### src/rtl/id_ex_pkg.sv
// rtl/id_ex_pkg.sv - instruction field layout, control bundle and immediate helper for the ID/EX stage
package id_ex_pkg;

    localparam int INS_W          = 32;
    localparam int FIELD_W        = 5;
    localparam int RS_LSB         = 21;
    localparam int RT_LSB         = 16;
    localparam int RD_LSB         = 11;
    localparam int SHAMT_LSB      = 6;
    localparam int IMM_W          = 16;
    localparam int ALU_CODE_W_DEF = 5;

    typedef struct packed {
        logic                      reg_wen;
        logic                      reg_des;
        logic                      dmem_alu;
        logic                      jr;
        logic [ALU_CODE_W_DEF-1:0] alu_code;
    } ctrl_t;

    // Full 64-bit extension; callers keep the low DATA_W bits.
    function automatic logic [63:0] sext_imm(input logic [INS_W-1:0] ins);
        return {{(64-IMM_W){ins[IMM_W-1]}}, ins[IMM_W-1:0]};
    endfunction

endpackage

### src/rtl/pipe_skid_buf.sv
// rtl/pipe_skid_buf.sv - generic 2-entry skid buffer (main + skid register) with flush
module pipe_skid_buf #(
    parameter int WIDTH = 8
) (
    input  logic             clk,
    input  logic             rst,
    input  logic             flush,
    input  logic             in_valid,
    output logic             in_ready,
    input  logic [WIDTH-1:0] in_data,
    output logic             out_valid,
    input  logic             out_ready,
    output logic [WIDTH-1:0] out_data
);

    logic             main_valid;
    logic             skid_valid;
    logic [WIDTH-1:0] main_data;
    logic [WIDTH-1:0] skid_data;
    logic             accept;
    logic             xfer;

    // Registered-only ready: no combinational path from out_ready.
    assign in_ready  = !skid_valid && !rst;
    assign accept    = in_valid && in_ready;
    assign out_valid = main_valid;
    assign out_data  = main_data;
    assign xfer      = main_valid && out_ready;

    always_ff @(posedge clk) begin
        if (rst) begin
            main_valid <= 1'b0;
            skid_valid <= 1'b0;
            main_data  <= '0;
            skid_data  <= '0;
        end else if (flush) begin
            main_valid <= 1'b0;
            skid_valid <= 1'b0;
        end else if (!main_valid || xfer) begin
            // A full skid implies in_ready=0, so no accept competes with the refill.
            if (skid_valid) begin
                main_data  <= skid_data;
                main_valid <= 1'b1;
                skid_valid <= 1'b0;
            end else begin
                main_valid <= accept;
                if (accept) begin
                    main_data <= in_data;
                end
            end
        end else if (accept) begin
            skid_data  <= in_data;
            skid_valid <= 1'b1;
        end
    end

endmodule

### src/rtl/id_ex_skid_stage.sv
// rtl/id_ex_skid_stage.sv - ID/EX pipeline register on a 2-entry skid buffer
// Define ID_EX_PERF_CNT_EN to add saturating stall_cnt/bubble_cnt outputs.
module id_ex_skid_stage
    import id_ex_pkg::*;
#(
    parameter int DATA_W     = 32,
    parameter int ALU_CODE_W = ALU_CODE_W_DEF,
    parameter int REG_ADDR_W = 5
) (
    input  logic                  clk,
    input  logic                  rst,
    input  logic                  in_valid,
    output logic                  in_ready,
    input  logic [DATA_W-1:0]     data_1_in,
    input  logic [DATA_W-1:0]     data_2_in,
    input  logic [INS_W-1:0]      ins_in,
    input  logic                  reg_wen_in,
    input  logic                  reg_des_in,
    input  logic                  dmem_alu_in,
    input  logic                  jr_in,
    input  logic [ALU_CODE_W-1:0] alu_code_in,
    input  logic                  flush,
    output logic                  out_valid,
    input  logic                  out_ready,
    output logic [DATA_W-1:0]     data_1_out,
    output logic [DATA_W-1:0]     data_2_out,
    output logic [DATA_W-1:0]     imm_out,
    output logic [REG_ADDR_W-1:0] rs_out,
    output logic [REG_ADDR_W-1:0] rt_out,
    output logic [REG_ADDR_W-1:0] rd_out,
    output logic [REG_ADDR_W-1:0] shamt_out,
    output logic                  reg_wen_out,
    output logic                  reg_des_out,
    output logic                  dmem_alu_out,
    output logic                  jr_out,
    output logic [ALU_CODE_W-1:0] alu_code_out
`ifdef ID_EX_PERF_CNT_EN
    ,
    output logic [31:0]           stall_cnt,
    output logic [31:0]           bubble_cnt
`endif
);

    localparam int PAY_W = 3*DATA_W + 4*REG_ADDR_W + 4 + ALU_CODE_W;

    logic [63:0]           imm_full;
    logic [DATA_W-1:0]     imm_in;
    logic [REG_ADDR_W-1:0] rs_in;
    logic [REG_ADDR_W-1:0] rt_in;
    logic [REG_ADDR_W-1:0] rd_in;
    logic [REG_ADDR_W-1:0] shamt_in;
    logic [PAY_W-1:0]      pay_in;
    logic [PAY_W-1:0]      pay_out;
    logic                  reg_wen_q;
    logic                  jr_q;

    assign imm_full = sext_imm(ins_in);
    assign imm_in   = imm_full[DATA_W-1:0];
    assign rs_in    = REG_ADDR_W'(ins_in[RS_LSB +: FIELD_W]);
    assign rt_in    = REG_ADDR_W'(ins_in[RT_LSB +: FIELD_W]);
    assign rd_in    = REG_ADDR_W'(ins_in[RD_LSB +: FIELD_W]);
    assign shamt_in = REG_ADDR_W'(ins_in[SHAMT_LSB +: FIELD_W]);

    assign pay_in = {data_1_in, data_2_in, imm_in, rs_in, rt_in, rd_in, shamt_in,
                     reg_wen_in, reg_des_in, dmem_alu_in, jr_in, alu_code_in};

    pipe_skid_buf #(
        .WIDTH(PAY_W)
    ) u_buf (
        .clk      (clk),
        .rst      (rst),
        .flush    (flush),
        .in_valid (in_valid),
        .in_ready (in_ready),
        .in_data  (pay_in),
        .out_valid(out_valid),
        .out_ready(out_ready),
        .out_data (pay_out)
    );

    assign {data_1_out, data_2_out, imm_out, rs_out, rt_out, rd_out, shamt_out,
            reg_wen_q, reg_des_out, dmem_alu_out, jr_q, alu_code_out} = pay_out;

    // A bubble must never write the register file or redirect the PC.
    assign reg_wen_out = out_valid && reg_wen_q;
    assign jr_out      = out_valid && jr_q;

`ifdef ID_EX_PERF_CNT_EN
    always_ff @(posedge clk) begin
        if (rst) begin
            stall_cnt  <= '0;
            bubble_cnt <= '0;
        end else begin
            if (out_valid && !out_ready && stall_cnt != 32'hFFFF_FFFF) begin
                stall_cnt <= stall_cnt + 32'd1;
            end
            if (!out_valid && bubble_cnt != 32'hFFFF_FFFF) begin
                bubble_cnt <= bubble_cnt + 32'd1;
            end
        end
    end
`endif

endmodule
### config.mk
export PLATFORM = asap7
export DESIGN_NAME = id_ex_skid_stage
export DESIGN_NICKNAME = d
export VERILOG_FILES = /design/src/rtl/id_ex_pkg.sv /design/src/rtl/pipe_skid_buf.sv /design/src/rtl/id_ex_skid_stage.sv
export SDC_FILE = /design/constraint.sdc
export NUM_CORES = 1
export LEC_CHECK = 0
export ABC_AREA = 1
export BUFFER_PORTS_ARGS = -buffer_cell BUFx3_ASAP7_75t_R
export CORE_ASPECT_RATIO = 0.6
export CORE_MARGIN = 1
export CORE_UTILIZATION = 40
export CORNER = BC
export DETAILED_ROUTE_END_ITERATION = 7
export PLACE_DENSITY = 0.62
export SYNTH_ARGS = -nofsm -noshare
export SYNTH_HDL_FRONTEND = slang
export SYNTH_SLANG_ARGS = --single-unit
### constraint.sdc
# times in ps, capacitances in fF
create_clock -name clk -period 340 [get_ports clk]
set_clock_uncertainty 20 [all_clocks]
set_input_delay 51 -clock clk [delete_from_list [all_inputs] [get_ports clk]]
set_output_delay 51 -clock clk [all_outputs]
set_load 1 [all_outputs]
==> results of run 1 <==
registers in the layout, indices dropped and copies added (netlist names):
name and cells:
u_buf.skid_data 99, u_buf.out_valid 1, u_buf.out_data 99, u_buf.skid_valid 1
cell type report:
class / instances / area, um^2
multi-input combinational: 806 / 92.8
clock inverter: 11 / 2.01
timing repair buffer: 480 / 40.6
clock buffer: 21 / 6.33
tap: 151 / 4.40
sequential: 200 / 58.3
fill: 2314 / 227
inverter: 205 / 8.97
per-stage QoR:
| step | cells | cell area (um^2) |
|---|---|---|
| 6_report | 1874 | 213 |
| 2_1_floorplan | 1451 | 178 |
| 3_3_place_gp | 1640 | 190 |
| 5_1_grt | 1874 | 213 |
| 3_5_place_dp | 1640 | 190 |
| 4_1_cts | 1873 | 213 |
cell families after synthesis:
logic type | synth area share [%]
flip-flops | 32.8
AO/OA/AOI/OAI | 32.7
buffers and inverters | 15.1
AND/OR/NAND/NOR | 19.4
tightest hold or removal path: cells and delay by family:
kind	cells	cell delay, ps
buffers and inverters	2	24
and+or+nand+nor	1	11
AOI/OAI and AO/OA	1	7
power groups by stage:
| stage | combinational (W) | sequential [W] | clock [W] |
|---|---|---|---|
| 5_1_grt | 0.000367 | 0.000916 | 0.00102 |
| 3_3_place_gp | 0.000299 | 0.000945 | 0 |
| 6_report | 0.000351 | 0.000916 | 0.000979 |
| 4_1_cts | 0.000352 | 0.000917 | 0.000995 |
| 2_1_floorplan | 0.000209 | 0.000944 | 0 |
| 3_5_place_dp | 0.000300 | 0.000945 | 0 |
placed cells by master, fill, tap and decap left out, types with 4 or more instances in the layout:
cell,count
OAI21x1_ASAP7_75t_R,298
BUFx3_ASAP7_75t_R,256
INVx1_ASAP7_75t_R,205
BUFx2_ASAP7_75t_R,201
NAND2x1_ASAP7_75t_R,199
AOI21x1_ASAP7_75t_R,199
DFFHQNx1_ASAP7_75t_R,199
NAND3x1_ASAP7_75t_R,99
BUFx6f_ASAP7_75t_R,22
BUFx16f_ASAP7_75t_R,17
NOR2x1_ASAP7_75t_R,4
worst paths after layout:
path | depth (start not counted) | startpoint | slack (ps) | endpoint
worst max-delay path | 6 | u_buf.skid_valid$_SDFFE_PP0P_ | 17 | u_buf.out_data[112]$_SDFFE_PP0P_
worst min-delay path | 4 | data_2_in[29] | 3 | u_buf.skid_data[90]$_SDFFE_PP0P_
worst max register to register | 6 | u_buf.skid_valid$_SDFFE_PP0P_ | 17 | u_buf.out_data[112]$_SDFFE_PP0P_
worst min register to register | 3 | u_buf.out_data[66]$_SDFFE_PP0P_ | 24 | u_buf.out_data[66]$_SDFFE_PP0P_
routing by layer:
metal / share of wire [%] / up-vias
M1: - / 5035
M2: 42 / 6991
M3: 47 / 554
M4: 7.5 / 175
M5: 3.8 / 0
M6: 0 / 0
M7: 0 / -
timing repair:
action,in CTS,in global routing
setup endpoints to repair,0,0
endpoints found under the hold margin,197,0
hold buffers,201,0
==> qor_table.md, run 1 <==
| Result | This run |
| --- | --- |
| Run status | finished with violations |
| Failing checks | slew limit |
| Clock latency on the worst-skew pair | 61 ps |
| Post-synthesis sequential element count | 200 |
| Sum of negative setup slack | 0 ps |
| CTS max path bufs | 2 |
| Final Critical Period | 323 ps |
| Number of placement rows | 60 |
| Flip-flop cell with the highest count after synthesis | DFFHQNx1_ASAP7_75t_R |
| TritonCTS Buffers | 17 |
| Post-layout util | 48.5% |
| Routed M4 length | 293 um |
| Dominant cell type by count on the critical path | NAND2x1_ASAP7_75t_R |
| Largest area contributor in the netlist | DFFHQNx1_ASAP7_75t_R |
| Switching component of the power | 0.000629 W |
| Highest Clock Rate | 3.09 GHz |
| Arrival time reported for the critical path endpoint | 355 ps |
| Global-route wire length before repair | 6280 um |
| Routability cong. | 0.526 |
| M3 Usage GRT | 17.4% |
| Crit path capture type | flop |
| Die Ht | 18.3 um |
| Critical path cell sequence | BUFx6f, BUFx16f, NAND2x1, OAI21x1, NAND2x1, AOI21x1 |
| Number of warnings reported in the yosys synthesis log | 1 |
| Number of diodes added for antenna fixing | 0 |
| Starting Density | 40.3% |
| Proportion of layout cells with a drive suffix above 1 | 30.1% |
| GR peak layer | M2 |
| M3 layer wire length in the routed design | 1820 um |
| Number of optimization iterations in the first detailed-route pass | 3 |
| Post-synthesis cell count | 1451 |
| Clock-pin slew reported for the worst setup and hold paths after clock tree synthesis | 12 ps |
| Startpoint types | flop |
| Worst hold path type | primary input to flop |
| Minimum setup slack after placement | 65.6 ps |
| Via count | 12800 |
| Category of cells accounting for the largest share of critical-path delay | buffers and inverters |
| Maximum fanout count along the critical path | 53 |
| Maximum VDD drop | 5990 uV |
| Total of cells resized after clock tree synthesis | 0 |
| Slew Limit Fails | 37 |
| Share of total power in the clock network | 43.6% |
| Sink Count | 200 |
| Clock root cell | BUFx8_ASAP7_75t_R |
| Data required time of the critical path | 372 ps |
| Final critical-path share of the clock period | 95.1% |
| Tot GR Track Use | 9.04% |
| Number of buffers and inverters on the critical path | 2 |
| Internal portion of total power | 0.00162 W |
| Number of remaining DRC errors | 0 |
| # Post-CTS Setup Buffers | 0 |
| Smallest hold slack | 3.06 ps |
| Sum of routed wire segments on M2 | 1650 um |
| Setup repair after global routing missed its margin | false |
| Remaining Overflow, GRT | 0 |
| Static leakage | 136 nW |
| Maximum number of pins on one net before global-route repair | 101 |
| Detailed-route wire length | 3910 um |
| Width of the chip | 29.2 um |
| Area share of the largest cell type after synthesis | 32.8% |
| Total power of the final layout | 0.00225 W |
| Hold violation total from the final report | 0 |
| Final Setup Violations | 0 |
| Share of total power in combinational logic | 15.6% |
| Layout Area Growth over Synthesis | 20.2% |
| Post-synthesis sequential area ratio | 32.8% |
| DRT iter0 DRCs | 105 |
| Number of levels the H-tree was split into | 4 |
| Synth cell types | 15 |
| Routing usage on M2 | 21.6% |
| Core area | 440 um^2 |
| Mean post-synth cell area | 0.122 um^2 |
| Area of the mapped netlist | 178 um^2 |
| Crit path kind | flop to flop |
| Dominant cell by count in the synthesized netlist | OAI21x1_ASAP7_75t_R |
| Total power divided by cell area | 10500 nW/um^2 |
| Switching Share | 28.0% |
| Syn nets | 1561 |
| PnR worst setup slack | 16.5 ps |
| Stage delay of the slowest cell on the critical path | 60 ps |
| Top cells by area, synth | DFFHQNx1_ASAP7_75t_R (33%), OAI21x1_ASAP7_75t_R (20%), AOI21x1_ASAP7_75t_R (13%) |
| Detailed Place HPWL | 2560 um |
| DR WL/cell | 2.09 um |
| Sequential Power Share | 40.8% |
| CTS tree | built |
| Worst rel slew slack | -8.93% |
| IO Pins | 237 |
| Number of maximum-capacitance constraint violations | 0 |
| Standard cell with the maximum stage delay on the critical path | DFFHQNx3_ASAP7_75t_R |
| Die Footprint | 535 um^2 |
| M4 track demand over resource in global routing | 2.72% |
| Worst Tran Pin Value | 349 ps |
| Commonest cells post-synth | OAI21x1_ASAP7_75t_R (298), BUFx2_ASAP7_75t_R (226), INVx1_ASAP7_75t_R (205) |
| Asr flop ratio synth | 0% |
| Post-DRT Antenna Nets | 0 |
| IO buf count | 230 |
| Final layout net count | 1820 |
| Number of global-route vias before repair | 12300 |
| Drt via density | 6.81 |
Note: power is estimated with default switching activity, not from simulation.
==> inputs of run 2 (changes only) <==
--- a/config.mk
+++ b/config.mk
@@ -6,9 +6,10 @@
 export NUM_CORES = 1
 export LEC_CHECK = 0
 export ABC_AREA = 1
+export ABC_CLOCK_PERIOD_IN_PS = 340
 export BUFFER_PORTS_ARGS = -buffer_cell BUFx3_ASAP7_75t_R
 export CORE_ASPECT_RATIO = 0.6
-export CORE_MARGIN = 1
+export CORE_MARGIN = 3
 export CORE_UTILIZATION = 40
 export CORNER = BC
 export DETAILED_ROUTE_END_ITERATION = 7
==> constraint.sdc (replaced) <==
# times in ps, capacitances in fF
create_clock -name clk -period 340 [get_ports clk]
set_clock_uncertainty 20 [all_clocks]
set_input_delay 51 -clock clk [delete_from_list [all_inputs] [get_ports clk]]
set_output_delay 51 -clock clk [all_outputs]
set_load 10 [all_outputs]
==> qor_table.md, run 2 (same netlist as run 1, synthesis figures left out) <==
| Result | This run |
| --- | --- |
| Static leakage | 138 nW |
| Width of the chip | 33.2 um |
| Combined area of the multi-input logic cells | 92.8 um^2 |
| Tot GR Track Use | 6.99% |
| Setup repair after global routing missed its margin | false |
| CTS tree | built |
| Arrival time reported for the critical path endpoint | 364 ps |
| Slew Limit Fails | 0 |
| Final critical-path share of the clock period | 97.2% |
| Commonest cells after routing, fill and taps aside | OAI21x1_ASAP7_75t_R (298), BUFx3_ASAP7_75t_R (252), BUFx2_ASAP7_75t_R (212) |
| Post-layout util | 49.6% |
| Number of remaining DRC errors | 0 |
| Number of cells traversed by the worst hold path | 4 |
| Hold worst-path end | u_buf.skid_data[0]$_SDFFE_PP0P_ |
| DR WL/cell | 2.32 um |
| Total power divided by cell area | 11000 nW/um^2 |
| Core area | 433 um^2 |
| Startpoint types | flop |
| Detailed-route wire length | 4350 um |
| Final Critical Period | 331 ps |
| DRT iter0 DRCs | 139 |
| Crit path capture type | flop |
| TritonCTS Buffers | 17 |
| Sum of routed wire segments on M2 | 1730 um |
| Internal portion of total power | 0.00167 W |
| Data required time of the critical path | 373 ps |
| Run status | finished, final reports clean |
| Total of cells resized after clock tree synthesis | 0 |
| Worst rel slew slack | 12.4% |
| Share of total power in the clock network | 43.6% |
| Highest Clock Rate | 3.03 GHz |
| Number of levels the H-tree was split into | 4 |
| Remaining Overflow, GRT | 0 |
| Number of diodes added for antenna fixing | 0 |
| Crit path kind | flop to flop |
| Number of placement rows | 59 |
| Starting Density | 41.0% |
| Hold violation total from the final report | 0 |
| Number of optimization iterations in the first detailed-route pass | 4 |
| Switching Share | 29.4% |
| Startpoint of the most critical setup path | u_buf.skid_valid$_SDFFE_PP0P_ |
| IO Pins | 237 |
| Worst reg-to-reg setup slack | 9 ps |
| Register Area | 58.3 um^2 |
| Via count | 12700 |
| Switching component of the power | 0.000694 W |
| Routed M4 length | 437 um |
| Clock latency on the worst-skew pair | 63 ps |
| IO buf count | 230 |
| Final Setup Violations | 0 |
| Number of global-route vias before repair | 11900 |
| Number of maximum-capacitance constraint violations | 0 |
| Sink Count | 200 |
| Worst Reg-to-Reg Cells | 6 |
| Final layout net count | 1827 |
| Die Footprint | 741 um^2 |
| Reg-to-Reg Start | u_buf.skid_valid$_SDFFE_PP0P_ |
| Endpoint of the lowest-slack register-to-register path | u_buf.out_data[40]$_SDFFE_PP0P_ |
| Sequential Power Share | 38.8% |
| Maximum number of pins on one net before global-route repair | 101 |
| Maximum fanout count along the critical path | 63 |
| Routability cong. | 0.522 |
| Maximum VDD drop | 5110 uV |
| Layout Area Growth over Synthesis | 20.9% |
| Drt via density | 6.75 |
| Share of total power in combinational logic | 17.6% |
| Worst Tran Pin Value | 280 ps |
| Sum of negative setup slack | 0 ps |
| M3 layer wire length in the routed design | 1930 um |
| Global-route wire length before repair | 6640 um |
| Worst hold path type | primary input to flop |
| Proportion of layout cells with a drive suffix above 1 | 30.4% |
| Die Ht | 22.3 um |
| Clock root cell | BUFx8_ASAP7_75t_R |
| CTS max path bufs | 2 |
| Clock-pin slew reported for the worst setup and hold paths after clock tree synthesis | 12 ps |
| Fill cell total of the finished layout | 2241 |
| Commonest non-fill, non-tap cell in the layout | OAI21x1_ASAP7_75t_R |
| Hold path start | alu_code_in[0] |
| Detailed Place HPWL | 3030 um |
| Post-DRT Antenna Nets | 0 |
## run 2: cell types whose count changed in the layout (fill, tap and decap cells not counted), sizes merged
cell / before / now
BUF: 501 / 510
CKINVDC: 4 / 2
## run 2: area by class of cell
cell class	instances	area share, %
clock buffers	23	3.23
clock inverters	9	0.699
inverters	205	4.18
multi-input cells	806	43.2
flip-flops and latches	200	27.2
well taps	148	2.01
repair buffers	487	19.5
## run 2: worst max-delay path, cell delays in order, from the launching register on
cell                  delay (ps)
DFFHQNx3_ASAP7_75t_R          77
INVx1_ASAP7_75t_R             18
AOI21x1_ASAP7_75t_R           18
BUFx24_ASAP7_75t_R            29
BUFx16f_ASAP7_75t_R           24
OAI21x1_ASAP7_75t_R           34
AOI21x1_ASAP7_75t_R           12
## run 2: stage by stage
stage | area [um^2] | hold WS (ps) | std cells | setup WS (ps) | total power (W)
final | 215 | 3.90 | 1878 | 9.50 | 0.00236
after global routing | 215 | 1.53 | 1878 | 8.52 | 0.00242
after CTS | 214 | 0.00990 | 1876 | 60.3 | 0.00238
after detailed placement | 190 | 23.7 | 1633 | 52.6 | 0.00131
after global placement | 190 | 23.5 | 1633 | 54.2 | 0.00131
after floorplan | 178 | 22.4 | 1451 | 136 | 0.00122
## run 2: repair_timing
item	CTS	global route
hold endpoints to repair	198	0
hold buffers	211	0
setup buffers	0	0
## run 2: power groups by stage
| stage | sequential, W | combinational [W] | clock [W] |
|---|---|---|---|
| floorplan | 0.000944 | 0.000272 | 0 |
| global placement | 0.000945 | 0.000360 | 0 |
| detailed placement | 0.000945 | 0.000362 | 0 |
| CTS | 0.000917 | 0.000416 | 0.00104 |
| global route | 0.000915 | 0.000434 | 0.00107 |
| finish | 0.000915 | 0.000417 | 0.00103 |
## run 2: how the worst max path moves through the flow
stage | end | slack [ps] | depth (start not counted)
6_report | u_buf.out_data[40]$_SDFFE_PP0P_ | 9 | 6
5_1_grt | u_buf.out_data[31]$_SDFFE_PP0P_ | 9 | 6
4_1_cts | in_ready | 60 | 3
3_5_place_dp | u_buf.skid_data[120]$_SDFFE_PP0P_ | 53 | 7
3_3_place_gp | u_buf.skid_data[88]$_SDFFE_PP0P_ | 54 | 7
2_1_floorplan | u_buf.skid_data[108]$_SDFFE_PP0P_ | 136 | 8
## run 2: per-layer routing
layer  vias up  share of wire (%)  track usage (%)
M2        6866                 40             15.7
M1        5049                  -                -
M3         577                 44             12.7
M5           4                5.9             2.61
M6           0                  0                0
M7           -                  0                0
M4         180                 10             3.24
